This design was run with modified .lib files in place of the original ASAP7 PDK's. Gate delays, capacitances and power were changed (see the excerpt below), so these are not the results of the original ASAP7. The PDK's .lef, .gds and wire RC files are unchanged.

--- src/rtl/counter_param_if.sv ---
// rtl/counter_param_if.sv - control and status bundle for counter_param.
interface counter_param_if #(
   parameter int unsigned WIDTH = 64
);
   logic             en;
   logic             up;
   logic             clr;
   logic             load;
   logic [WIDTH-1:0] load_val;
   logic             ovf_clr;
   logic [WIDTH-1:0] y;
   logic             tc;
   logic             ovf;

   modport master (
      output en, up, clr, load, load_val, ovf_clr,
      input  y, tc, ovf
   );

   modport slave (
      input  en, up, clr, load, load_val, ovf_clr,
      output y, tc, ovf
   );
endinterface

--- src/rtl/counter_param.sv ---
// rtl/counter_param.sv - parametrised up/down counter with step, modulus, wrap/saturate,
// terminal-count pulse and sticky overflow flag.
module counter_param #(
   parameter int unsigned      WIDTH     = 64,
   parameter logic [WIDTH-1:0] STEP      = WIDTH'(1),
   parameter logic [WIDTH-1:0] MAX_VAL   = {WIDTH{1'b1}},
   parameter bit               SATURATE  = 1'b0,
   parameter logic [WIDTH-1:0] RESET_VAL = '0
) (
   input  logic           clk,
   input  logic           rst_n,
   counter_param_if.slave bus
);

   // One extra bit keeps y+STEP and the modulus MAX_VAL+1 exact at WIDTH=64.
   localparam logic [WIDTH:0] MAX_X  = {1'b0, MAX_VAL};
   localparam logic [WIDTH:0] STEP_X = {1'b0, STEP};
   localparam logic [WIDTH:0] MOD_X  = MAX_X + 1'b1;

   logic [WIDTH-1:0] y_q, y_d;
   logic             tc_q, tc_d;
   logic             ovf_q, ovf_d;

   logic [WIDTH:0]   y_x;
   logic [WIDTH:0]   load_x;
   logic [WIDTH:0]   nxt_x;
   logic             event_w;

   always_comb begin
      y_x     = {1'b0, y_q};
      load_x  = {1'b0, bus.load_val};
      nxt_x   = y_x;
      event_w = 1'b0;

      if (bus.clr) begin
         nxt_x = '0;
      end else if (bus.load) begin
         nxt_x = (load_x > MAX_X) ? MAX_X : load_x;
      end else if (bus.en) begin
         if (bus.up) begin
            if (y_x <= MAX_X - STEP_X) begin
               nxt_x = y_x + STEP_X;
            end else begin
               event_w = 1'b1;
               nxt_x   = SATURATE ? MAX_X : (y_x + STEP_X - MOD_X);
            end
         end else begin
            if (y_x >= STEP_X) begin
               nxt_x = y_x - STEP_X;
            end else begin
               event_w = 1'b1;
               nxt_x   = SATURATE ? '0 : (y_x + MOD_X - STEP_X);
            end
         end
      end

      y_d   = nxt_x[WIDTH-1:0];
      tc_d  = event_w;
      // A new boundary event beats a same-cycle clear request.
      ovf_d = event_w | (ovf_q & ~bus.ovf_clr);
   end

   always_ff @(posedge clk or negedge rst_n) begin
      if (!rst_n) begin
         y_q   <= RESET_VAL;
         tc_q  <= 1'b0;
         ovf_q <= 1'b0;
      end else begin
         y_q   <= y_d;
         tc_q  <= tc_d;
         ovf_q <= ovf_d;
      end
   end

   assign bus.y   = y_q;
   assign bus.tc  = tc_q;
   assign bus.ovf = ovf_q;

   a_y_range : assert property (@(posedge clk) disable iff (!rst_n)
      y_q <= MAX_VAL);

   a_next_range : assert property (@(posedge clk) disable iff (!rst_n)
      nxt_x <= MAX_X);

   a_tc_ovf : assert property (@(posedge clk) disable iff (!rst_n)
      tc_q |-> ovf_q);

   a_no_x : assert property (@(posedge clk) disable iff (!rst_n)
      !$isunknown({y_q, tc_q, ovf_q}));

   generate
      if (STEP == WIDTH'(1) && MAX_VAL == {WIDTH{1'b1}} && !SATURATE) begin : g_free_run
         a_incr : assert property (@(posedge clk) disable iff (!rst_n)
            (bus.en && bus.up && !bus.clr && !bus.load) |=> (y_q == $past(y_q) + 1'b1));
      end
   endgenerate

endmodule

--- src/flat_wrapper.sv ---
// flat-port wrapper written by rule: the top's interface ports become plain ports
module counter_param_flat 
#(
   parameter int unsigned      WIDTH     = 64,
   parameter logic [WIDTH-1:0] STEP      = WIDTH'(1),
   parameter logic [WIDTH-1:0] MAX_VAL   = {WIDTH{1'b1}},
   parameter bit               SATURATE  = 1'b0,
   parameter logic [WIDTH-1:0] RESET_VAL = '0
)
  (clk, rst_n, bus_en, bus_up, bus_clr, bus_load, bus_load_val, bus_ovf_clr, bus_y, bus_tc, bus_ovf);
  counter_param_if #(.WIDTH(WIDTH)) bus_i ();
  input  logic clk;
  input  logic rst_n;
  input wire logic [$bits(bus_i.en)-1:0] bus_en;
  input wire logic [$bits(bus_i.up)-1:0] bus_up;
  input wire logic [$bits(bus_i.clr)-1:0] bus_clr;
  input wire logic [$bits(bus_i.load)-1:0] bus_load;
  input wire logic [$bits(bus_i.load_val)-1:0] bus_load_val;
  input wire logic [$bits(bus_i.ovf_clr)-1:0] bus_ovf_clr;
  output wire logic [$bits(bus_i.y)-1:0] bus_y;
  output wire logic [$bits(bus_i.tc)-1:0] bus_tc;
  output wire logic [$bits(bus_i.ovf)-1:0] bus_ovf;
  assign bus_i.en = bus_en;
  assign bus_i.up = bus_up;
  assign bus_i.clr = bus_clr;
  assign bus_i.load = bus_load;
  assign bus_i.load_val = bus_load_val;
  assign bus_i.ovf_clr = bus_ovf_clr;
  assign bus_y = bus_i.y;
  assign bus_tc = bus_i.tc;
  assign bus_ovf = bus_i.ovf;
  counter_param #(.WIDTH(WIDTH), .STEP(STEP), .MAX_VAL(MAX_VAL), .SATURATE(SATURATE), .RESET_VAL(RESET_VAL)) u_core (.clk(clk), .rst_n(rst_n), .bus(bus_i));
endmodule
--- config.mk ---
export PLATFORM = asap7
export DESIGN_NAME = counter_param_flat
export DESIGN_NICKNAME = d
export VERILOG_FILES = /design/src/rtl/counter_param_if.sv /design/src/rtl/counter_param.sv /design/src/flat_wrapper.sv
export SDC_FILE = /design/constraint.sdc
export NUM_CORES = 1
export LEC_CHECK = 0
export ABC_AREA = 1
export BC_NLDM_LIB_FILES = /design/modified/asap7sc7p5t_AO_RVT_FF_nldm_211120.lib /design/modified/asap7sc7p5t_INVBUF_RVT_FF_nldm_220122.lib /design/modified/asap7sc7p5t_OA_RVT_FF_nldm_211120.lib /design/modified/asap7sc7p5t_SIMPLE_RVT_FF_nldm_211120.lib /design/modified/asap7sc7p5t_SEQ_RVT_FF_nldm_220123.lib
export BUFFER_PORTS_ARGS = -buffer_cell BUFx2_ASAP7_75t_R
export CAP_MARGIN = 10
export CORE_MARGIN = 1
export CORE_UTILIZATION = 55
export CORNER = BC
export DETAILED_ROUTE_END_ITERATION = 16
export PLACE_DENSITY = 0.8
export SLEW_MARGIN = 20
export SYNTH_ARGS = -nofsm -noshare
export SYNTH_HDL_FRONTEND = slang
export SYNTH_SLANG_ARGS = --single-unit
--- constraint.sdc ---
# times in ps, capacitances in fF
create_clock -name clk -period 408 [get_ports clk]
set_input_delay 20.4 -clock clk [delete_from_list [all_inputs] [get_ports clk]]
set_output_delay 20.4 -clock clk [all_outputs]
set_load 2 [all_outputs]
--- asap7_excerpts/config.mk ---
# Excerpt of asap7/config.mk
# A value set with ?= is a default, which the design's own settings replace.
export DONT_USE_CELLS          = *x1p*_ASAP7* *xp*_ASAP7*
export DONT_USE_CELLS          += SDF* ICG*
export MIN_ROUTING_LAYER       ?= M2
export MIN_CLK_ROUTING_LAYER   ?= M4
export MAX_ROUTING_LAYER       ?= M7
--- asap7_excerpts/tech.lef ---
# Excerpt of asap7/lef/asap7_tech_1x_201209.lef
LAYER M1
  TYPE ROUTING ;
  DIRECTION VERTICAL ;
  PITCH 0.036 ;
  WIDTH 0.018 ;
END M1
LAYER M2
  TYPE ROUTING ;
  DIRECTION HORIZONTAL ;
  WIDTH 0.018 ;
  PITCH 0.045 0.036 ;
END M2
LAYER M3
  TYPE ROUTING ;
  DIRECTION VERTICAL ;
  PITCH 0.036 ;
  WIDTH 0.018 ;
END M3
LAYER M4
  TYPE ROUTING ;
  DIRECTION HORIZONTAL ;
  PITCH 0.048 ;
  WIDTH 0.024 ;
END M4
LAYER M5
  TYPE ROUTING ;
  DIRECTION VERTICAL ;
  PITCH 0.048 ;
  WIDTH 0.024 ;
END M5
LAYER M6
  TYPE ROUTING ;
  DIRECTION HORIZONTAL ;
  PITCH 0.064 ;
  WIDTH 0.032 ;
END M6
LAYER M7
  TYPE ROUTING ;
  DIRECTION VERTICAL ;
  PITCH 0.064 ;
  WIDTH 0.032 ;
  TYPE ROUTING ;
  DIRECTION VERTICAL ;
END M7
# Excerpt of asap7/lef/asap7sc7p5t_28_R_1x_220121a.lef
SITE asap7sc7p5t
  CLASS CORE ;
  SIZE 0.054 BY 0.270 ;
END asap7sc7p5t
--- asap7_excerpts/setRC.tcl ---
# Excerpt of asap7/setRC.tcl
# Resistance in kohm and capacitance in fF, per um of wire. Final timing uses extracted values instead.
set_layer_rc -layer M2 -resistance 4.62311E-02 -capacitance 1.84542E-01
set_layer_rc -layer M3 -resistance 3.63251E-02 -capacitance 1.53955E-01
set_layer_rc -layer M4 -resistance 2.03083E-02 -capacitance 1.89434E-01
set_layer_rc -layer M5 -resistance 1.93005E-02 -capacitance 1.71593E-01
set_layer_rc -layer M6 -resistance 1.18619E-02 -capacitance 1.76146E-01
set_layer_rc -layer M7 -resistance 1.25311E-02 -capacitance 1.47030E-01
set_wire_rc -signal -resistance 3.23151E-02 -capacitance 1.73323E-01
set_wire_rc -clock -resistance 5.13971E-02 -capacitance 1.44549E-01
--- asap7_excerpts/modified/cells.lib ---
/* modified .lib (not the original values) */
/* An excerpt, not the whole library; the values are the modified ones that the flow read. It holds,
   for a selection of cell families, the type with the most instances after synthesis of run 1. Some
   cells of the worst setup path after synthesis of run 1 are included. Delay tables are given for
   some arcs of that path, cut to the rows and columns near its slews and loads. Further tables are
   examples, with their first few index points only. All files have the units and conditions of the
   first. Other cells, attributes and tables are omitted. */
/* /design/modified/asap7sc7p5t_AO_RVT_FF_nldm_211120.lib (modified) */
library (asap7sc7p5t_AO_RVT_FF_nldm_211120) {
  delay_model : table_lookup;
  capacitive_load_unit (1,ff);
  leakage_power_unit : "1pW";
  time_unit : "1ps";
  voltage_unit : "1V";
  input_threshold_pct_fall : 50;
  input_threshold_pct_rise : 50;
  nom_voltage : 0.77;
  output_threshold_pct_fall : 50;
  output_threshold_pct_rise : 50;
  slew_lower_threshold_pct_fall : 10;
  slew_lower_threshold_pct_rise : 10;
  slew_upper_threshold_pct_fall : 90;
  slew_upper_threshold_pct_rise : 90;
  lu_table_template (delay_template_7x7_x1) {
    variable_1 : input_net_transition;
    variable_2 : total_output_net_capacitance;
  }
  cell (AO21x1_ASAP7_75t_R) {
    area : 0.08748;
    leakage_power () {
      value : 54.9501;
    }
    pin (Y) {
      direction : output;
      function : "(A1 * A2) + (B)";
      max_capacitance : 46.08;
      timing () {
        related_pin : "A1";
        timing_sense : positive_unate;
        timing_type : combinational;
        cell_rise (delay_template_7x7_x1) {
          index_1 ("5, 10");
          index_2 ("0.72, 1.44");
          values ( \
            "14.8897, 17.6365", \
            "15.9499, 18.7012" \
          );
        }
      }
    }
    pin (A1) {
      direction : input;
      capacitance : 0.861811;
    }
    pin (A2) {
      direction : input;
      capacitance : 0.8815;
    }
    pin (B) {
      direction : input;
      capacitance : 0.881904;
    }
  }
}
/* /design/modified/asap7sc7p5t_INVBUF_RVT_FF_nldm_220122.lib (modified) */
library (asap7sc7p5t_INVBUF_RVT_FF_nldm_211120) {
  lu_table_template (delay_template_7x7_x1) {
    variable_1 : input_net_transition;
    variable_2 : total_output_net_capacitance;
  }
  cell (BUFx2_ASAP7_75t_R) {
    area : 0.0729;
    leakage_power () {
      value : 40.0102;
    }
    pin (Y) {
      direction : output;
      function : "A";
      max_capacitance : 92.16;
      timing () {
        related_pin : "A";
        timing_sense : positive_unate;
        timing_type : combinational;
        cell_rise (delay_template_7x7_x1) {
          index_1 ("5, 10, 20");
          index_2 ("1.44, 2.88, 5.76");
          values ( \
            "14.8863, 17.5691, 22.3264", \
            "16.675, 19.351, 24.1112", \
            "19.8449, 22.5042, 27.2523" \
          );
        }
      }
    }
    pin (A) {
      direction : input;
      capacitance : 0.738614;
    }
  }
  cell (INVx1_ASAP7_75t_R) {
    area : 0.04374;
    leakage_power () {
      value : 30.6592;
    }
    pin (Y) {
      direction : output;
      function : "!A";
      max_capacitance : 46.08;
      timing () {
        related_pin : "A";
        timing_sense : negative_unate;
        timing_type : combinational;
        cell_fall (delay_template_7x7_x1) {
          index_1 ("20, 40, 80");
          index_2 ("1.44, 2.88, 5.76");
          values ( \
            "14.8339, 20.964, 31.0238", \
            "19.0044, 27.2937, 39.7849", \
            "24.1265, 35.0707, 52.0153" \
          );
        }
      }
    }
    pin (A) {
      direction : input;
      capacitance : 0.840971;
    }
  }
}
/* /design/modified/asap7sc7p5t_OA_RVT_FF_nldm_211120.lib (modified) */
library (asap7sc7p5t_OA_RVT_FF_nldm_211120) {
  lu_table_template (delay_template_7x7_x1) {
    variable_1 : input_net_transition;
    variable_2 : total_output_net_capacitance;
  }
  cell (OAI21x1_ASAP7_75t_R) {
    area : 0.11664;
    leakage_power () {
      value : 61.355;
    }
    pin (Y) {
      direction : output;
      function : "(!A1 * !A2) + (!B)";
      max_capacitance : 46.08;
      timing () {
        related_pin : "A1";
        timing_sense : negative_unate;
        timing_type : combinational;
        cell_rise (delay_template_7x7_x1) {
          index_1 ("5, 10");
          index_2 ("0.72, 1.44, 2.88");
          values ( \
            "14.4858, 18.1261, 25.1693", \
            "17.3461, 20.9293, 27.994" \
          );
        }
      }
    }
    pin (A1) {
      direction : input;
      capacitance : 1.54901;
    }
    pin (A2) {
      direction : input;
      capacitance : 1.34865;
    }
    pin (B) {
      direction : input;
      capacitance : 1.72361;
    }
  }
}
/* /design/modified/asap7sc7p5t_SIMPLE_RVT_FF_nldm_211120.lib (modified) */
library (asap7sc7p5t_SIMPLE_RVT_FF_nldm_250407) {
  lu_table_template (delay_template_7x7) {
    variable_1 : input_net_transition;
    variable_2 : total_output_net_capacitance;
  }
  power_lut_template (power_template_7x7) {
    variable_1 : input_transition_time;
    variable_2 : total_output_net_capacitance;
  }
  cell (AND2x2_ASAP7_75t_R) {
    area : 0.08748;
    cell_leakage_power : 87.7339;
    leakage_power () {
      value : 87.7339;
    }
    pin (Y) {
      direction : output;
      function : "(A * B)";
      max_capacitance : 92.16;
      timing () {
        related_pin : "A";
        timing_sense : positive_unate;
        timing_type : combinational;
        cell_rise (delay_template_7x7) {
          index_1 ("5, 10");
          index_2 ("1.44, 2.88");
          values ( \
            "22.4295, 26.2701", \
            "23.9266, 27.7635" \
          );
        }
      }
    }
    pin (A) {
      direction : input;
      capacitance : 0.723875;
    }
    pin (B) {
      direction : input;
      capacitance : 0.738574;
    }
  }
  cell (NAND2x1_ASAP7_75t_R) {
    area : 0.08748;
    cell_leakage_power : 39.4323;
    leakage_power () {
      value : 39.4323;
    }
    pin (Y) {
      direction : output;
      function : "(!A) + (!B)";
      max_capacitance : 46.08;
      internal_power () {
        related_pin : "B";
        rise_power (power_template_7x7) {
          index_1 ("5, 10");
          index_2 ("0.72, 1.44");
          values ( \
            "0.290071, 0.317141", \
            "0.264562, 0.288048" \
          );
        }
      }
    }
    pin (A) {
      direction : input;
      capacitance : 1.30557;
    }
    pin (B) {
      direction : input;
      capacitance : 1.30747;
    }
  }
  cell (NAND2x2_ASAP7_75t_R) {
    area : 0.1458;
    pin (Y) {
      direction : output;
      function : "(!A) + (!B)";
      max_capacitance : 92.16;
      timing () {
        related_pin : "B";
        timing_sense : negative_unate;
        timing_type : combinational;
        cell_fall (delay_template_7x7) {
          index_1 ("20, 40");
          index_2 ("5.76, 11.52");
          values ( \
            "14.963, 21.5908", \
            "18.8107, 27.3471" \
          );
        }
      }
    }
    pin (A) {
      direction : input;
      capacitance : 2.5399;
    }
    pin (B) {
      direction : input;
      capacitance : 2.68833;
    }
  }
  cell (NOR2x1_ASAP7_75t_R) {
    area : 0.08748;
    cell_leakage_power : 39.4507;
    leakage_power () {
      value : 39.4507;
    }
    pin (Y) {
      direction : output;
      function : "(!A * !B)";
      max_capacitance : 46.08;
      timing () {
        related_pin : "A";
        timing_sense : negative_unate;
        timing_type : combinational;
        cell_fall (delay_template_7x7) {
          index_1 ("80, 160");
          index_2 ("1.44, 2.88, 5.76");
          values ( \
            "32.8857, 42.746, 58.7278", \
            "43.2414, 56.0271, 77.1198" \
          );
        }
      }
      internal_power () {
        related_pin : "B";
        rise_power (power_template_7x7) {
          index_1 ("5, 10");
          index_2 ("0.72, 1.44, 2.88");
          values ( \
            "0.477877, 0.488921, 0.497803", \
            "0.465598, 0.474757, 0.486827" \
          );
        }
      }
    }
    pin (A) {
      direction : input;
      capacitance : 1.41627;
    }
    pin (B) {
      direction : input;
      capacitance : 1.43545;
    }
  }
  cell (OR2x2_ASAP7_75t_R) {
    area : 0.08748;
    cell_leakage_power : 52.3315;
    leakage_power () {
      value : 52.3315;
    }
    pin (Y) {
      direction : output;
      function : "(A) + (B)";
      max_capacitance : 92.16;
      timing () {
        related_pin : "A";
        timing_sense : positive_unate;
        timing_type : combinational;
        cell_rise (delay_template_7x7) {
          index_1 ("5, 10");
          index_2 ("1.44, 2.88, 5.76");
          values ( \
            "23.2824, 27.1216, 33.8895", \
            "25.8264, 29.6556, 36.436" \
          );
        }
      }
    }
    pin (A) {
      direction : input;
      capacitance : 0.752096;
    }
    pin (B) {
      direction : input;
      capacitance : 0.749375;
    }
  }
  cell (TIEHIx1_ASAP7_75t_R) {
    area : 0.04374;
    cell_leakage_power : 0.726471;
    leakage_power () {
      value : 0.726471;
    }
    pin (H) {
      direction : output;
      function : "1";
    }
  }
  cell (XOR2x2_ASAP7_75t_R) {
    area : 0.16038;
    cell_leakage_power : 93.0548;
    leakage_power () {
      value : 93.0548;
    }
    pin (Y) {
      direction : output;
      function : "(A * !B) + (!A * B)";
      max_capacitance : 92.16;
      timing () {
        related_pin : "A";
        timing_sense : non_unate;
        timing_type : combinational;
        cell_rise (delay_template_7x7) {
          index_1 ("5, 10");
          index_2 ("1.44, 2.88, 5.76");
          values ( \
            "46.2377, 51.4125, 60.2215", \
            "49.1747, 54.3578, 63.1651" \
          );
        }
      }
    }
    pin (A) {
      direction : input;
      capacitance : 1.29457;
    }
    pin (B) {
      direction : input;
      capacitance : 1.40626;
    }
  }
}
/* /design/modified/asap7sc7p5t_SEQ_RVT_FF_nldm_220123.lib (modified) */
library (asap7sc7p5t_SEQ_RVT_FF_nldm_220123) {
  lu_table_template (delay_template_7x7) {
    variable_1 : input_net_transition;
    variable_2 : total_output_net_capacitance;
  }
  power_lut_template (passive_power_template_7x1) {
    variable_1 : input_transition_time;
  }
  cell (DFFASRHQNx1_ASAP7_75t_R) {
    area : 0.37908;
    leakage_power () {
      value : 158.257;
    }
    pin (QN) {
      direction : output;
      function : "IQN";
      max_capacitance : 46.08;
      timing () {
        related_pin : "CLK";
        timing_sense : non_unate;
        timing_type : rising_edge;
        cell_rise (delay_template_7x7) {
          index_1 ("5, 10, 20");
          index_2 ("2.88, 5.76, 11.52");
          values ( \
            "92.6108, 111.967, 144.893", \
            "95.6668, 115.019, 148.019", \
            "101.082, 120.44, 153.428" \
          );
        }
      }
    }
    pin (CLK) {
      direction : input;
      capacitance : 0.739633;
      internal_power () {
        when : "(!D * !RESETN * !SETN * !QN)";
        rise_power (passive_power_template_7x1) {
          index_1 ("5, 10, 20");
          values ( \
            "0.36795, 0.362626, 0.357469" \
          );
        }
      }
    }
    pin (D) {
      direction : input;
      capacitance : 0.916441;
    }
    pin (RESETN) {
      direction : input;
      capacitance : 1.18028;
    }
    pin (SETN) {
      direction : input;
      capacitance : 1.71176;
    }
    ff (IQN,IQNN) {
      clear : "!SETN";
      clocked_on : "CLK";
      next_state : "!D";
      preset : "!RESETN";
    }
  }
}
The following results are with the modified .lib, not the original.
# Use of the excerpt's cells after synthesis of run 1
# synth_cells_by_type
cell,count,total_area_um2
NAND2x1,485,42.428
INVx1,244,10.673
NOR2x1,222,19.421
OAI21x1,71,8.281
DFFASRHQNx1,66,25.019
AO21x1,60,5.249
BUFx2,48,3.499
NAND2x2,23,3.353
AND2x2,16,1.400
XOR2x2,5,0.802
OR2x2,3,0.262
TIEHIx1,1,0.044
types not in the excerpt (21),284,38.506
total,1528,158.937

# Worst setup path after synthesis of run 1, arc by arc
# Ideal clock, no wire load.
# synth_launch
path_kind,reg-to-reg
launch_clk_at_ps,0.0
# synth_path_arcs
cell,arc,edges,in_slew_ps,output_load_fF,cell_delay_ps,out_arrival_ps
DFFASRHQNx1,CLK -> QN,rise -> rise,0.0,9.03,127.6,127.6
NOR2x1,A -> Y,rise -> fall,124.6,3.24,52.5,180.0
NAND3x1,B -> Y,fall -> rise,63.3,2.28,31.5,211.5
INVx1,A -> Y,rise -> fall,34.4,2.82,25.2,236.7
NAND3x1,C -> Y,fall -> rise,31.3,0.84,20.7,257.4
INVx1,A -> Y,rise -> fall,21.4,2.93,21.6,279.0
NAND2x1,B -> Y,fall -> rise,27.3,4.40,25.3,304.3
NAND2x2,B -> Y,rise -> fall,39.1,7.22,20.8,325.0
NAND2x1,A -> Y,fall -> rise,27.9,1.31,17.3,342.3
NAND2x1,B -> Y,rise -> fall,18.9,1.72,11.2,353.5
NAND3x1,A -> Y,fall -> rise,16.6,1.31,13.2,366.7
NAND2x1,B -> Y,rise -> fall,24.6,1.31,10.7,377.4
NAND2x1,B -> Y,fall -> rise,13.9,0.92,10.0,387.4
# synth_path_end
arrival_time_ps,387.4
required_time_ps,377.4
slack_ps,-10.0

The following results are with the modified .lib, not the original.
==> results.txt, run 1 <==
- Relative slew slack: 0.386
- Average detailed-routed wire length per instance: 2.02 um
- The tree built by TritonCTS fans out to 66 sinks.
- Starting density of the core: 0.560
- For this run, the number of Yosys warnings is 1.
* Min-delay worst type: in2reg
- The final layout contains 1928 nets.
* Share of total power in sequential cells: 0.222
* Max Fanout on Critical Path: 6
* Wire length on M3: 1980 um
- Once detail routing completed, the nets flagged for antenna violations numbered 0.
- Clock buffer count from CTS: 9
* Fillers: 1518
- In this run the critical register-to-register path is launched from u_core.bus.y[27].
* Antenna diode count: 0
* Clock period minus worst slack: 404 ps
* IO Port Bufs: 136
- The first global-routing pass estimated 6190 um of wire.
* Leakage component of the power: 65.0 nW
- Unrepaired setup endpoints after global routing: true
- Count of unresolved DRC violations after routing: 0
- Worst Reg2Reg Path Length in Cells: 14
- Clock slew at the register clock pins of the worst setup and hold paths: 24 ps
- The count of final max-slew check failures came to 0.
- Of the synthesized area, sequential elements account for 0.157.
- For this block, wires on M2 add up to 1420 um.
- 137 I/O pins were placed.
- Once placement completed, the tool counted placed cells totaling 1863.
* Number of setup violations in the final report: 0
- Summing over every cut layer, the via total after detailed routing is 13.2k.
- Cell area after technology mapping: 159 um2
- Share of cells above drive strength 1: 0.251
* Switch share: 0.556
- # H-tree levels: 3
* Clock tree from TritonCTS: done
- Die Span X: 19.0 um
- For the final database, setup skew stands at 4.54 ps.
* Synthesis-to-layout area growth: 17.6%
* Critical Path Source: u_core.bus.y[27]
- The first routing iteration left 205 violations.
- Worst Tran Pin Value: 196 ps
- The floorplan step defined a core boundary enclosing 284 um2.
- The number of hold violations in the final report is 0.
* Clock tree buffer depth: 2
- The critical path is of the reg2reg type.
- Post-placement worst setup slack: 10.6 ps
* R2R Setup Slk: 4 ps
* Switching component of the power: 0.000567 W
* Portion of the clock cycle consumed by the worst path in the final layout: 0.991
* Insertion delay of the later-clocked pin in the worst-skew pair: 63 ps
- The worst setup path is captured at a flip-flop.
- The congestion estimate from routability-driven global placement came to 0.658.
- The critical path ends at u_core.bus.y[61].
* Power after layout: 0.00102 W
- The share of total power dissipated in the clock network is 0.171.
- For this run, the top clock speed supported by timing is 2.47 GHz.
- The flow ran to the end, and the final reports show no timing, DRC or antenna violations.
- Final HPWL from detailed placement: 3260 um
- The startpoint identified for the worst hold timing path is bus_load_val[2].
- In this run, synthesis produced a sequential element count of 66.
* Critical path arrival: 442 ps
- Maximum number of pins on one net before global-route repair: 64
- After global routing the overflow that remains totals 0.
- From bottom edge to top edge, the die measures 19.0 um.
- At the worst endpoint, the required time is 446 ps.
- Max-capacitance violation count: 0
- Startpoint Class: flip-flop
* Overall track demand over capacity in global routing: 0.135
- Root cell of the clock tree: BUFx4_ASAP7_75t_R
- Using the TritonRoute via totals, the vias-per-cell ratio works out to 6.67.
* Post-Layout Cell Count: 1985
- Iteration count of the initial detailed-routing pass: 6
* Floorplan die area: 361 um2
- Number of distinct library cell variants in the gate-level netlist after synthesis: 33
- After floorplanning, the core was divided into 62 placement rows.
- Syn Inst Count: 1528
* Via count of the first global-routing pass: 12.1k
- Summed over all nets, wire length on M4 after detailed routing comes to 484 um.
- Part of the power in combinational logic: 0.607
- Wires add up to 4000 um.
- Power density over the cells: 5450 mW/mm2
* Max VDD drop: 2.00 mV
- Internal power contribution: 0.000453 W
- Mean Syn Cell Area: 0.104 um2
* Final worst slack: 3.73 ps
- Capture point of the worst reg-to-reg path: u_core.bus.y[61]
==> power groups by stage <==
| stage | combinational (W) | sequential, W | clock, W |
|---|---|---|---|
| after global placement | 0.000584 | 0.000232 | 0 |
| after floorplan | 0.000485 | 0.000234 | 0 |
| after CTS | 0.000607 | 0.000227 | 0.000176 |
| after global routing | 0.000640 | 0.000228 | 0.000183 |
| after detailed placement | 0.000588 | 0.000233 | 0 |
| final | 0.000618 | 0.000227 | 0.000175 |
==> worst min-delay path by stage <==
stage	endpoint	slack, ps	depth (start not counted)
global placement	u_core.bus.y[47]	31	2
global route	u_core.bus.y[34]	0.2	5
detailed placement	u_core.bus.y[41]	30	2
finish	u_core.bus.y[2]	2	5
floorplan	u_core.bus.ovf	-13	0
CTS	u_core.bus.y[46]	0.06	5
==> registers in the layout, indices dropped and copies added (netlist names) <==
name and flops:
u_core.bus.tc 1, u_core.bus.ovf 1, u_core.bus.y 64
==> logic make-up (layout without fill, tap and decap cells) <==
logic type	Yosys count	in the layout	share of synthesized area
xor+xnor	5	5	0.00505
buf+inv	361	629	0.129
flops	66	66	0.157
compound gates	158	158	0.106
other cells	1	66	0.000275
simple gates	937	937	0.603
==> cell type report <==
cell class              count  area [um2]  area share
multi-input cells        1100         114       0.609
inverters                 269        12.4      0.0664
tie cells                  66        2.89      0.0154
clock buffers              11        1.06     0.00570
repair buffers            345        27.7       0.148
flip-flops and latches     66        25.0       0.134
clock inverters             4       0.292     0.00156
well taps                 124        3.62      0.0193
==> cells in the mapped netlist <==
library cell	number	area, um2
OA21x2_ASAP7_75t_R	2	0.204
BUFx6f_ASAP7_75t_R	10	1.46
NAND3x1_ASAP7_75t_R	149	23.9
AND2x2_ASAP7_75t_R	16	1.40
TIEHIx1_ASAP7_75t_R	1	0.0437
INVx3_ASAP7_75t_R	7	0.510
NOR3x1_ASAP7_75t_R	4	0.642
BUFx2_ASAP7_75t_R	48	3.50
AO221x1_ASAP7_75t_R	1	0.146
INVx1_ASAP7_75t_R	244	10.7
AO21x1_ASAP7_75t_R	60	5.25
AO22x1_ASAP7_75t_R	6	0.787
DFFASRHQNx1_ASAP7_75t_R	66	25.0
XOR2x2_ASAP7_75t_R	5	0.802
AOI21x1_ASAP7_75t_R	14	1.63
AO32x1_ASAP7_75t_R	3	0.350
NAND3x2_ASAP7_75t_R	1	0.292
OR2x2_ASAP7_75t_R	3	0.262
AND3x1_ASAP7_75t_R	8	0.700
AND5x1_ASAP7_75t_R	1	0.117
AND4x1_ASAP7_75t_R	5	0.510
BUFx4f_ASAP7_75t_R	6	0.700
INVx2_ASAP7_75t_R	16	0.933
NAND2x1_ASAP7_75t_R	485	42.4
OAI21x1_ASAP7_75t_R	71	8.28
INVx4_ASAP7_75t_R	2	0.175
BUFx5_ASAP7_75t_R	4	0.467
NOR2x1_ASAP7_75t_R	222	19.4
OR3x1_ASAP7_75t_R	3	0.262
OAI22x1_ASAP7_75t_R	1	0.146
NAND2x2_ASAP7_75t_R	23	3.35
NOR2x2_ASAP7_75t_R	17	2.48
BUFx3_ASAP7_75t_R	24	2.10
==> layout by cell type, fill, tap and decap left out, types with 14 or more instances in the layout <==
| cell | count |
|---|---|
| NOR2x2_ASAP7_75t_R | 22 |
| NAND3x1_ASAP7_75t_R | 149 |
| AND2x2_ASAP7_75t_R | 15 |
| OAI21x1_ASAP7_75t_R | 71 |
| BUFx3_ASAP7_75t_R | 98 |
| AO21x1_ASAP7_75t_R | 60 |
| NAND2x2_ASAP7_75t_R | 26 |
| INVx2_ASAP7_75t_R | 22 |
| BUFx6f_ASAP7_75t_R | 14 |
| NOR2x1_ASAP7_75t_R | 217 |
| DFFASRHQNx1_ASAP7_75t_R | 66 |
| INVx1_ASAP7_75t_R | 237 |
| BUFx2_ASAP7_75t_R | 234 |
| TIEHIx1_ASAP7_75t_R | 66 |
| AOI21x1_ASAP7_75t_R | 14 |
| NAND2x1_ASAP7_75t_R | 482 |
==> per-layer routing <==
metal  global-route usage  share of wire
M3                  0.280           0.50
M2                  0.318           0.35
M6                      0              0
M5                 0.0286          0.029
M4                 0.0285           0.12
M7                      0              0
==> per-stage QoR <==
step | area, um2 | hold slack [ps] | util | TNS, ps
2_1_floorplan | 162 | -13.4 | - | -11.2
3_3_place_gp | 177 | 31.2 | 0.624 | 0
3_5_place_dp | 177 | 30.2 | 0.624 | 0
4_1_cts | 186 | 0.0584 | 0.654 | 0
5_1_grt | 187 | 0.188 | 0.658 | -15.7
6_report | 187 | 1.73 | 0.658 | 0
==> critical path, cell delays in order (launching register included) <==
cell	delay, ps
DFFASRHQNx1_ASAP7_75t_R	97
BUFx3_ASAP7_75t_R	34
NAND2x1_ASAP7_75t_R	25
INVx1_ASAP7_75t_R	22
NAND2x1_ASAP7_75t_R	15
NOR2x1_ASAP7_75t_R	24
NAND2x1_ASAP7_75t_R	28
NOR2x1_ASAP7_75t_R	33
NAND2x1_ASAP7_75t_R	18
NAND2x1_ASAP7_75t_R	16
NAND2x1_ASAP7_75t_R	15
NAND2x1_ASAP7_75t_R	12
NAND3x1_ASAP7_75t_R	14
NAND2x1_ASAP7_75t_R	13
NAND2x1_ASAP7_75t_R	11
==> repair_timing <==
action                     4_1_cts  5_1_grt
setup buffers                    0       10
setup endpoints to repair        0       20
hold buffers                    97        0
hold endpoints to repair       131        0
Power figures use the tool's default switching activity.
==> run 2: changes to the inputs <==
--- a/config.mk
+++ b/config.mk
@@ -9,11 +9,13 @@
 export BC_NLDM_LIB_FILES = /design/modified/asap7sc7p5t_AO_RVT_FF_nldm_211120.lib /design/modified/asap7sc7p5t_INVBUF_RVT_FF_nldm_220122.lib /design/modified/asap7sc7p5t_OA_RVT_FF_nldm_211120.lib /design/modified/asap7sc7p5t_SIMPLE_RVT_FF_nldm_211120.lib /design/modified/asap7sc7p5t_SEQ_RVT_FF_nldm_220123.lib
 export BUFFER_PORTS_ARGS = -buffer_cell BUFx2_ASAP7_75t_R
 export CAP_MARGIN = 10
+export CELL_PAD_IN_SITES_DETAIL_PLACEMENT = 0
+export CELL_PAD_IN_SITES_GLOBAL_PLACEMENT = 1
 export CORE_MARGIN = 1
-export CORE_UTILIZATION = 55
+export CORE_UTILIZATION = 42
 export CORNER = BC
 export DETAILED_ROUTE_END_ITERATION = 16
-export PLACE_DENSITY = 0.8
+export PLACE_DENSITY_LB_ADDON = 0.1
 export SLEW_MARGIN = 20
 export SYNTH_ARGS = -nofsm -noshare
 export SYNTH_HDL_FRONTEND = slang
The following results are with the modified .lib, not the original.
==> results.txt, run 2 (synthesized netlist as in run 1, its figures left out) <==
- Crit-path max cell delay: 99 ps (was 97 ps)
- The maximum fanout along the worst path was 7 (was 6).
- The final design utilization came to 0.517 (was 0.658).
* Placed inst area: 178 um2 (was 177 um2)
- The post-route worst setup slack was 6.19 ps (was 3.73 ps).
* Share of cells above drive strength 1: 0.273 (was 0.251)
* Average detailed-routed wire length per instance: 2.18 um (was 2.02 um)
- The antenna diode count is 0 (unchanged).
- Number of setup violations in the final report: 0 (unchanged)
* Crit path depth: 14 (unchanged)
* Worst Path Class, Setup: reg2reg (unchanged)
* Max-capacitance violation count: 0 (unchanged)
- The element type at the critical path start is a flip-flop (unchanged).
* Overall track demand over capacity in global routing: 0.119 (was 0.135)
* Insertion delay of the later-clocked pin in the worst-skew pair: 64 ps (was 63 ps)
* Wire length on M3: 2210 um (was 1980 um)
- The commonest non-fill, non-tap cell in the layout is NAND2x1_ASAP7_75t_R (unchanged).
- The most frequent cell on the critical path is NAND2x1_ASAP7_75t_R (unchanged).
- The number of standard cells in the layout, taps in and fillers out was 2060 (was 1985).
- Max-slew violation count: 0 (unchanged)
- Final HPWL from detailed placement: 3740 um (was 3260 um)
- Critical path arrival: 442 ps (about the same)
- Unrepaired setup endpoints after global routing: true (unchanged).
- The total power divided by cell area is 5490 mW/mm2 (was 5450 mW/mm2).
* IO Port Bufs: 136 (unchanged)
- The number of iterations in the first detailed-routing pass is 4 (was 6).
- Gp weighted congestion: 0.613 (was 0.658)
- Via count: 13.2k (about the same)
- Worst R2R Start: u_core.bus.y[24] (was u_core.bus.y[27])
- R2R Setup Slk: 6 ps (was 4 ps)
- Root cell of the clock tree: BUFx4_ASAP7_75t_R (unchanged)
- The via density per instance is 6.39 (was 6.67).
- The M2 routed wirelength after detailed routing came to 1860 um (was 1420 um).
- Max VDD drop: 1.54 mV (was 2.00 mV)
- The count of routing violations after the opening detailed-route iteration came to 132 (was 205).
- Result of the run: complete, no violations (unchanged).
* Critical path data required time: 448 ps (was 446 ps)
- The overall die area is 460 um2 (was 361 um2).
* Worst Tran Pin Value: 233 ps (was 196 ps)
- The width of the chip came to 21.5 um (was 19.0 um).
* Portion of the clock cycle consumed by the worst path in the final layout: 0.985 (was 0.991)
* GR Overflow Total: 0 (unchanged)
- Via count of the first global-routing pass: 11.9k (was 12.1k)
* Clock buffer count from CTS: 9 (unchanged)
- Cell type group with the largest total delay on the critical path: simple AND/OR/NAND/NOR gates (unchanged)
- Final count of hold timing violations: 0 (unchanged)
- Worst Reg2Reg Path Length in Cells: 14 (unchanged)
- The number of cells after detailed placement came to 1887 (was 1863).
- Capturing element type of the critical path: flip-flop (unchanged)
- Clock tree from TritonCTS: done (unchanged)
- Std cell rows: 71 (was 62)
* Placeable core region: 372 um2 (was 284 um2)
* Clock slew at the register clock pins of the worst setup and hold paths: 27 ps (was 24 ps)
* Net count, final: 1984 (was 1928)
* Count of unresolved DRC violations after routing: 0 (unchanged)
* Number of flip-flops in the largest register: 64 (unchanged)
- The placement-stage worst setup slack came to -1.55 ps (was 10.6 ps).
- Worst clock skew: 4.58 ps (was 4.54 ps)
- The total leakage power was 67.0 nW (was 65.0 nW).
- Commonest cells after routing, fill and taps aside: 481 x NAND2x1_ASAP7_75t_R, 272 x BUFx2_ASAP7_75t_R, 239 x INVx1_ASAP7_75t_R, 218 x NOR2x1_ASAP7_75t_R, 148 x NAND3x1_ASAP7_75t_R (was 482 x NAND2x1_ASAP7_75t_R, 237 x INVx1_ASAP7_75t_R, 234 x BUFx2_ASAP7_75t_R, 217 x NOR2x1_ASAP7_75t_R, 149 x NAND3x1_ASAP7_75t_R)
- Clock period minus worst slack: 402 ps (was 404 ps)
- The count of buffer and inverter cells on the critical path is 2 (unchanged).
- Final antenna-violating net count: 0 (unchanged)
- Global-route wire length before repair: 6710 um (was 6190 um)
- The maximum number of pins on one net before global-route repair was 64 (unchanged).
* Highest-delay cell along the critical path: DFFASRHQNx1_ASAP7_75t_R (unchanged)
- The remaining max-slew budget at the tightest pin came to 0.272 (was 0.386).
- Fmax: 2.49 GHz (was 2.47 GHz)
* Cell breakdown of the critical path: BUFx6f -> NAND2x1 -> INVx1 -> NAND2x1 -> NOR2x1 -> NAND2x1 -> NOR2x1 -> NAND2x1 -> NAND2x1 -> NAND2x1 -> NAND2x1 -> NAND3x1 -> NAND2x1 -> NAND2x1 (was BUFx3 -> NAND2x1 -> INVx1 -> NAND2x1 -> NOR2x1 -> NAND2x1 -> NOR2x1 -> NAND2x1 -> NAND2x1 -> NAND2x1 -> NAND2x1 -> NAND3x1 -> NAND2x1 -> NAND2x1)
- The first element of the critical path was u_core.bus.y[24] (was u_core.bus.y[27]).
- The number of primary I/O pins was 137 (unchanged).
- DR WL M4: 331 um (was 484 um)
- Synthesis-to-layout area growth: 21.0% (was 17.6%)
- The termination of the worst setup path was u_core.bus.y[57] (was u_core.bus.y[61]).
- The vertical die dimension was 21.5 um (was 19.0 um).
- The initial cell density of the core is 0.428 (was 0.560).
- # H-tree levels: 3 (unchanged)
- Final standard cell area without fillers: 192 um2 (was 187 um2)
* Clock tree buffer depth: 2 (unchanged)
- Total routed wirelength: 4480 um (was 4000 um)
* Power after layout: 0.00105 W (was 0.00102 W)
- Capture point of the worst reg-to-reg path: u_core.bus.y[57] (was u_core.bus.y[61])
* Clock Sinks: 66 (unchanged)
* Min-delay worst type: in2async (was in2reg)
## run 2: layout make-up
type	instances	area [um2]
tap	142	4.14
clock buffer	12	1.22
sequential	66	25.0
fill	2309	179
clock inverter	4	0.365
timing repair buffer	401	32.2
tie	66	2.89
multi-input combinational	1100	114
inverter	269	12.4
## run 2: timing repair
item,CTS,global route
hold buffers,135,0
setup buffers,4,18
resized for setup,1,10
pin swaps,2,18
setup endpoints to repair,11,32
endpoints found under the hold margin,131,0
## run 2: where the power goes
part	switching (W)	internal, W
clock	0.000137	0.0000595
sequential	0.0000120	0.000215
combinational	0.000437	0.000194
total	0.000587	0.000468
## run 2: worst min-delay path by stage
stage / endpoint
3_5_place_dp: u_core.bus.y[20]
6_report: u_core.bus.y[28]
5_1_grt: u_core.bus.y[28]
3_3_place_gp: u_core.bus.y[28]
4_1_cts: u_core.bus.tc
2_1_floorplan: u_core.bus.ovf
## run 2: tightest hold or removal path: stages
cell and delay (ps):
BUFx2_ASAP7_75t_R 12, BUFx2_ASAP7_75t_R 14, BUFx2_ASAP7_75t_R 14, BUFx2_ASAP7_75t_R 14, BUFx2_ASAP7_75t_R 16, BUFx3_ASAP7_75t_R 38
## run 2: per-stage QoR
stage	TNS (ps)	hold WS (ps)
2_1_floorplan	-11.2	-13.4
3_3_place_gp	0	28.5
3_5_place_dp	-1.55	29.5
4_1_cts	0	0.458
5_1_grt	-14.2	1.50
6_report	0	2.17
## run 2: metal layers
metal	GRT usage	up-vias	part of all wire
M5	0.0211	0	0.018
M7	0	-	0
M6	0	0	0
M3	0.246	576	0.49
M1	-	5278	-
M2	0.288	7216	0.41
M4	0.0222	91	0.074
==> run 3: changes to the inputs <==
--- a/config.mk
+++ b/config.mk
@@ -9,12 +9,14 @@
 export BC_NLDM_LIB_FILES = /design/modified/asap7sc7p5t_AO_RVT_FF_nldm_211120.lib /design/modified/asap7sc7p5t_INVBUF_RVT_FF_nldm_220122.lib /design/modified/asap7sc7p5t_OA_RVT_FF_nldm_211120.lib /design/modified/asap7sc7p5t_SIMPLE_RVT_FF_nldm_211120.lib /design/modified/asap7sc7p5t_SEQ_RVT_FF_nldm_220123.lib
 export BUFFER_PORTS_ARGS = -buffer_cell BUFx2_ASAP7_75t_R
 export CAP_MARGIN = 10
-export CELL_PAD_IN_SITES_DETAIL_PLACEMENT = 0
+export CELL_PAD_IN_SITES_DETAIL_PLACEMENT = 1
 export CELL_PAD_IN_SITES_GLOBAL_PLACEMENT = 1
+export CORE_ASPECT_RATIO = 1.75
 export CORE_MARGIN = 1
 export CORE_UTILIZATION = 42
 export CORNER = BC
 export DETAILED_ROUTE_END_ITERATION = 16
+export MAX_ROUTING_LAYER = M5
 export PLACE_DENSITY_LB_ADDON = 0.1
 export SLEW_MARGIN = 20
 export SYNTH_ARGS = -nofsm -noshare
The following results are with the modified .lib, not the original.
==> results.txt, run 3 (synthesized netlist as in run 1, its figures left out) <==
- The count of routing violations after the opening detailed-route iteration is 183 (was 132).
- Die Span X: 16.7 um (was 21.5 um)
* R2R Setup Slk: 9 ps (was 6 ps)
- Cell breakdown of the critical path: BUFx6f -> NAND2x1 -> INVx1 -> NAND2x1 -> NOR2x1 -> NAND2x1 -> NOR2x1 -> NAND2x1 -> NAND2x1 -> NAND2x1 -> NAND2x1 -> NAND3x1 -> NAND2x1 -> NAND2x1 (unchanged)
- The antenna diode count was 0 (unchanged).
* Startpoint Class: flip-flop (unchanged)
- The global routing usage on M4 is 0.0180 (was 0.0222).
- The destination of the worst register-to-register timing path is u_core.bus.y[61] (was u_core.bus.y[57]).
- Iteration count of the initial detailed-routing pass: 4 (unchanged)
- Global-route layer with the greatest usage: M3 (was M2)
- Part of the power in combinational logic: 0.582 (was 0.599)
- Root cell of the clock tree: BUFx8_ASAP7_75t_R (was BUFx4_ASAP7_75t_R)
- Synthesis-to-layout area growth: 20.1% (was 21.0%)
* Clock slew at the register clock pins of the worst setup and hold paths: 18 ps (was 27 ps)
- The final net count came to 1930 (was 1984).
- Clock tree from TritonCTS: done (unchanged)
- Placeable core region: 375 um2 (was 372 um2)
- The detailed placement HPWL is 4140 um (was 3740 um).
- Clock period minus worst slack: 399 ps (was 402 ps)
- Std cell rows: 95 (was 71)
- Switching component of the power: 0.000588 W (was 0.000587 W)
* Internal power contribution: 0.000499 W (was 0.000468 W)
- Final standard cell area without fillers: 191 um2 (was 192 um2)
- The overall track demand over capacity in global routing came to 0.165 (was 0.119).
- Worst Tran Pin Value: 189 ps (was 233 ps)
- Via count of the first global-routing pass: 12.8k (was 11.9k)
* Fillers: 3029 (was 2309)
- Floorplan die area: 463 um2 (was 460 um2)
- Fmax: 2.50 GHz (was 2.49 GHz)
* Starting density of the core: 0.423 (was 0.428)
- The number of buffers created by CTS is 9 (unchanged).
- The global routing M3 resource utilization was 0.318 (was 0.246).
- Result of the run: complete, no violations (unchanged)
* Final count of hold timing violations: 0 (unchanged)
* Clock tree buffer depth: 2 (unchanged)
- The type of the setup path with the least slack is reg2reg (unchanged).
* Switch share: 0.541 (was 0.556)
- The total grt overflow is 0 (unchanged).
- Max Fanout on Critical Path: 6 (was 7)
- Critical path data required time: 435 ps (was 448 ps)
- The worst stage delay on the critical path was 98 ps (was 99 ps).
* Insertion delay of the later-clocked pin in the worst-skew pair: 56 ps (was 64 ps)
* Max-capacitance violation count: 0 (unchanged)
- Power density over the cells: 5690 mW/mm2 (was 5490 mW/mm2)
* Min-delay worst type: in2async (unchanged)
- Final worst slack: 8.70 ps (was 6.19 ps)
- Maximum number of pins on one net before global-route repair: 64 (unchanged)
* Most common library cell in the layout ignoring fill and taps: NAND2x1_ASAP7_75t_R (unchanged)
- Share of cells above drive strength 1: 0.254 (was 0.273)
- The capturing element type of the critical path is a flip-flop (unchanged).
- Number of top-level pins: 137 (unchanged)
* Share of total power in sequential cells: 0.209 (was 0.215)
- Number of setup violations in the final report: 0 (unchanged)
- The count of clock tree sinks is 66 (unchanged).
- The deepest level of the CTS H-tree was 3 (unchanged).
* Count of unresolved DRC violations after routing: 0 (unchanged)
* Commonest cells after routing, fill and taps aside: 479 x NAND2x1_ASAP7_75t_R, 238 x INVx1_ASAP7_75t_R, 215 x NOR2x1_ASAP7_75t_R, 205 x BUFx2_ASAP7_75t_R, 149 x NAND3x1_ASAP7_75t_R (was 481 x NAND2x1_ASAP7_75t_R, 272 x BUFx2_ASAP7_75t_R, 239 x INVx1_ASAP7_75t_R, 218 x NOR2x1_ASAP7_75t_R, 148 x NAND3x1_ASAP7_75t_R)
* Average detailed-routed wire length per instance: 2.35 um (was 2.18 um)
* Worst clock skew: 4.46 ps (was 4.58 ps)
- IO Port Bufs: 136 (unchanged)
- Unrepaired setup endpoints after global routing: true (unchanged).
- Critical path arrival: 427 ps (was 442 ps)
- The total leakage power is 66.5 nW (was 67.0 nW).
- The most frequent cell on the critical path was NAND2x1_ASAP7_75t_R (unchanged).
- Final antenna-violating net count: 0 (unchanged)
- Worst Reg2Reg Path Length in Cells: 14 (unchanged)
- Post-placement worst setup slack: -4.69 ps (was -1.55 ps)
* Relative slew slack: 0.410 (was 0.272)
- The post-route clock period utilization is 0.979 (was 0.985).
* Gp weighted congestion: 0.716 (was 0.613)
* Global-route wire length before repair: 7160 um (was 6710 um)
* Placed inst area: 181 um2 (was 178 um2)
- Max-slew violation count: 0 (unchanged)
* Total routed wirelength: 4820 um (was 4480 um)
- Vias per Instance: 6.29 (was 6.39)
- M2 global-route usage: 0.239 (was 0.288)
- Worst R2R Start: u_core.bus.y[27] (was u_core.bus.y[24])
- Via count: 12.9k (was 13.2k)
- The vertical die dimension is 27.7 um (was 21.5 um).
* Highest-delay cell along the critical path: DFFASRHQNx1_ASAP7_75t_R (unchanged)
* Clock share of power: 0.209 (was 0.187)
- Number of flip-flops in the largest register: 64 (unchanged)
- Max VDD drop: 1.72 mV (was 1.54 mV)
run 3: metrics by stage:
stage | TNS, ps | hold slack [ps] | instances | total power, W | util
CTS | 0 | 0.822 | 2034 | 0.00108 | 0.502
floorplan | -11.2 | -13.4 | 1593 | 0.000719 | -
global route | -4.06 | 3.17 | 2053 | 0.00112 | 0.508
detailed placement | -5.20 | 4.72 | 1949 | 0.000841 | 0.482
global placement | 0 | 4.94 | 1949 | 0.000838 | 0.482
finish | 0 | 2.22 | 2053 | 0.00109 | 0.508
run 3: critical path: cells and delay by family (launching register included):
| kind | cells | cell delay (ps) |
|---|---|---|
| simple gates | 12 | 217 |
| flops | 1 | 98 |
| buf+inv | 2 | 52 |
run 3: worst max path at each step:
stage | from | to | depth (start not counted)
5_1_grt | u_core.bus.y[27] | u_core.bus.y[61] | 14
6_report | u_core.bus.y[27] | u_core.bus.y[61] | 14
4_1_cts | u_core.bus.y[24] | u_core.bus.y[61] | 14
3_5_place_dp | u_core.bus.y[4] | u_core.bus.y[36] | 12
3_3_place_gp | u_core.bus.y[4] | u_core.bus.y[36] | 12
2_1_floorplan | u_core.bus.y[2] | u_core.bus.y[36] | 12
run 3: final cells by class:
class | instances | area, um2 | share of cell area
sequential | 66 | 25.0 | 0.131
multi-input combinational | 1100 | 114 | 0.598
inverter | 269 | 12.4 | 0.0649
tap | 190 | 5.54 | 0.0290
clock inverter | 2 | 0.175 | 0.000917
clock buffer | 13 | 1.95 | 0.0102
tie | 66 | 2.89 | 0.0151
timing repair buffer | 347 | 28.7 | 0.150
run 3: per-layer routing:
| metal | vias up | wire, um |
|---|---|---|
| M1 | 5170 | - |
| M2 | 7238 | 1660 |
| M3 | 425 | 2830 |
| M4 | 78 | 202 |
| M5 | 0 | 127 |
| M6 | 0 | 0 |
| M7 | - | 0 |
run 3: power groups by stage:
stage / registers (W) / logic, W / clock network, W
6_report: 0.000227 / 0.000632 / 0.000227
5_1_grt: 0.000228 / 0.000657 / 0.000238
4_1_cts: 0.000228 / 0.000624 / 0.000230
3_5_place_dp: 0.000234 / 0.000608 / 0
3_3_place_gp: 0.000234 / 0.000604 / 0
2_1_floorplan: 0.000234 / 0.000485 / 0
run 3: repair_timing:
| action | 4_1_cts | 5_1_grt |
|---|---|---|
| setup endpoints to repair | 11 | 19 |
| hold buffers | 67 | 0 |
| pin swaps | 0 | 20 |
| hold endpoints to repair | 100 | 0 |
| resized for setup | 1 | 17 |
| setup buffers | 3 | 19 |
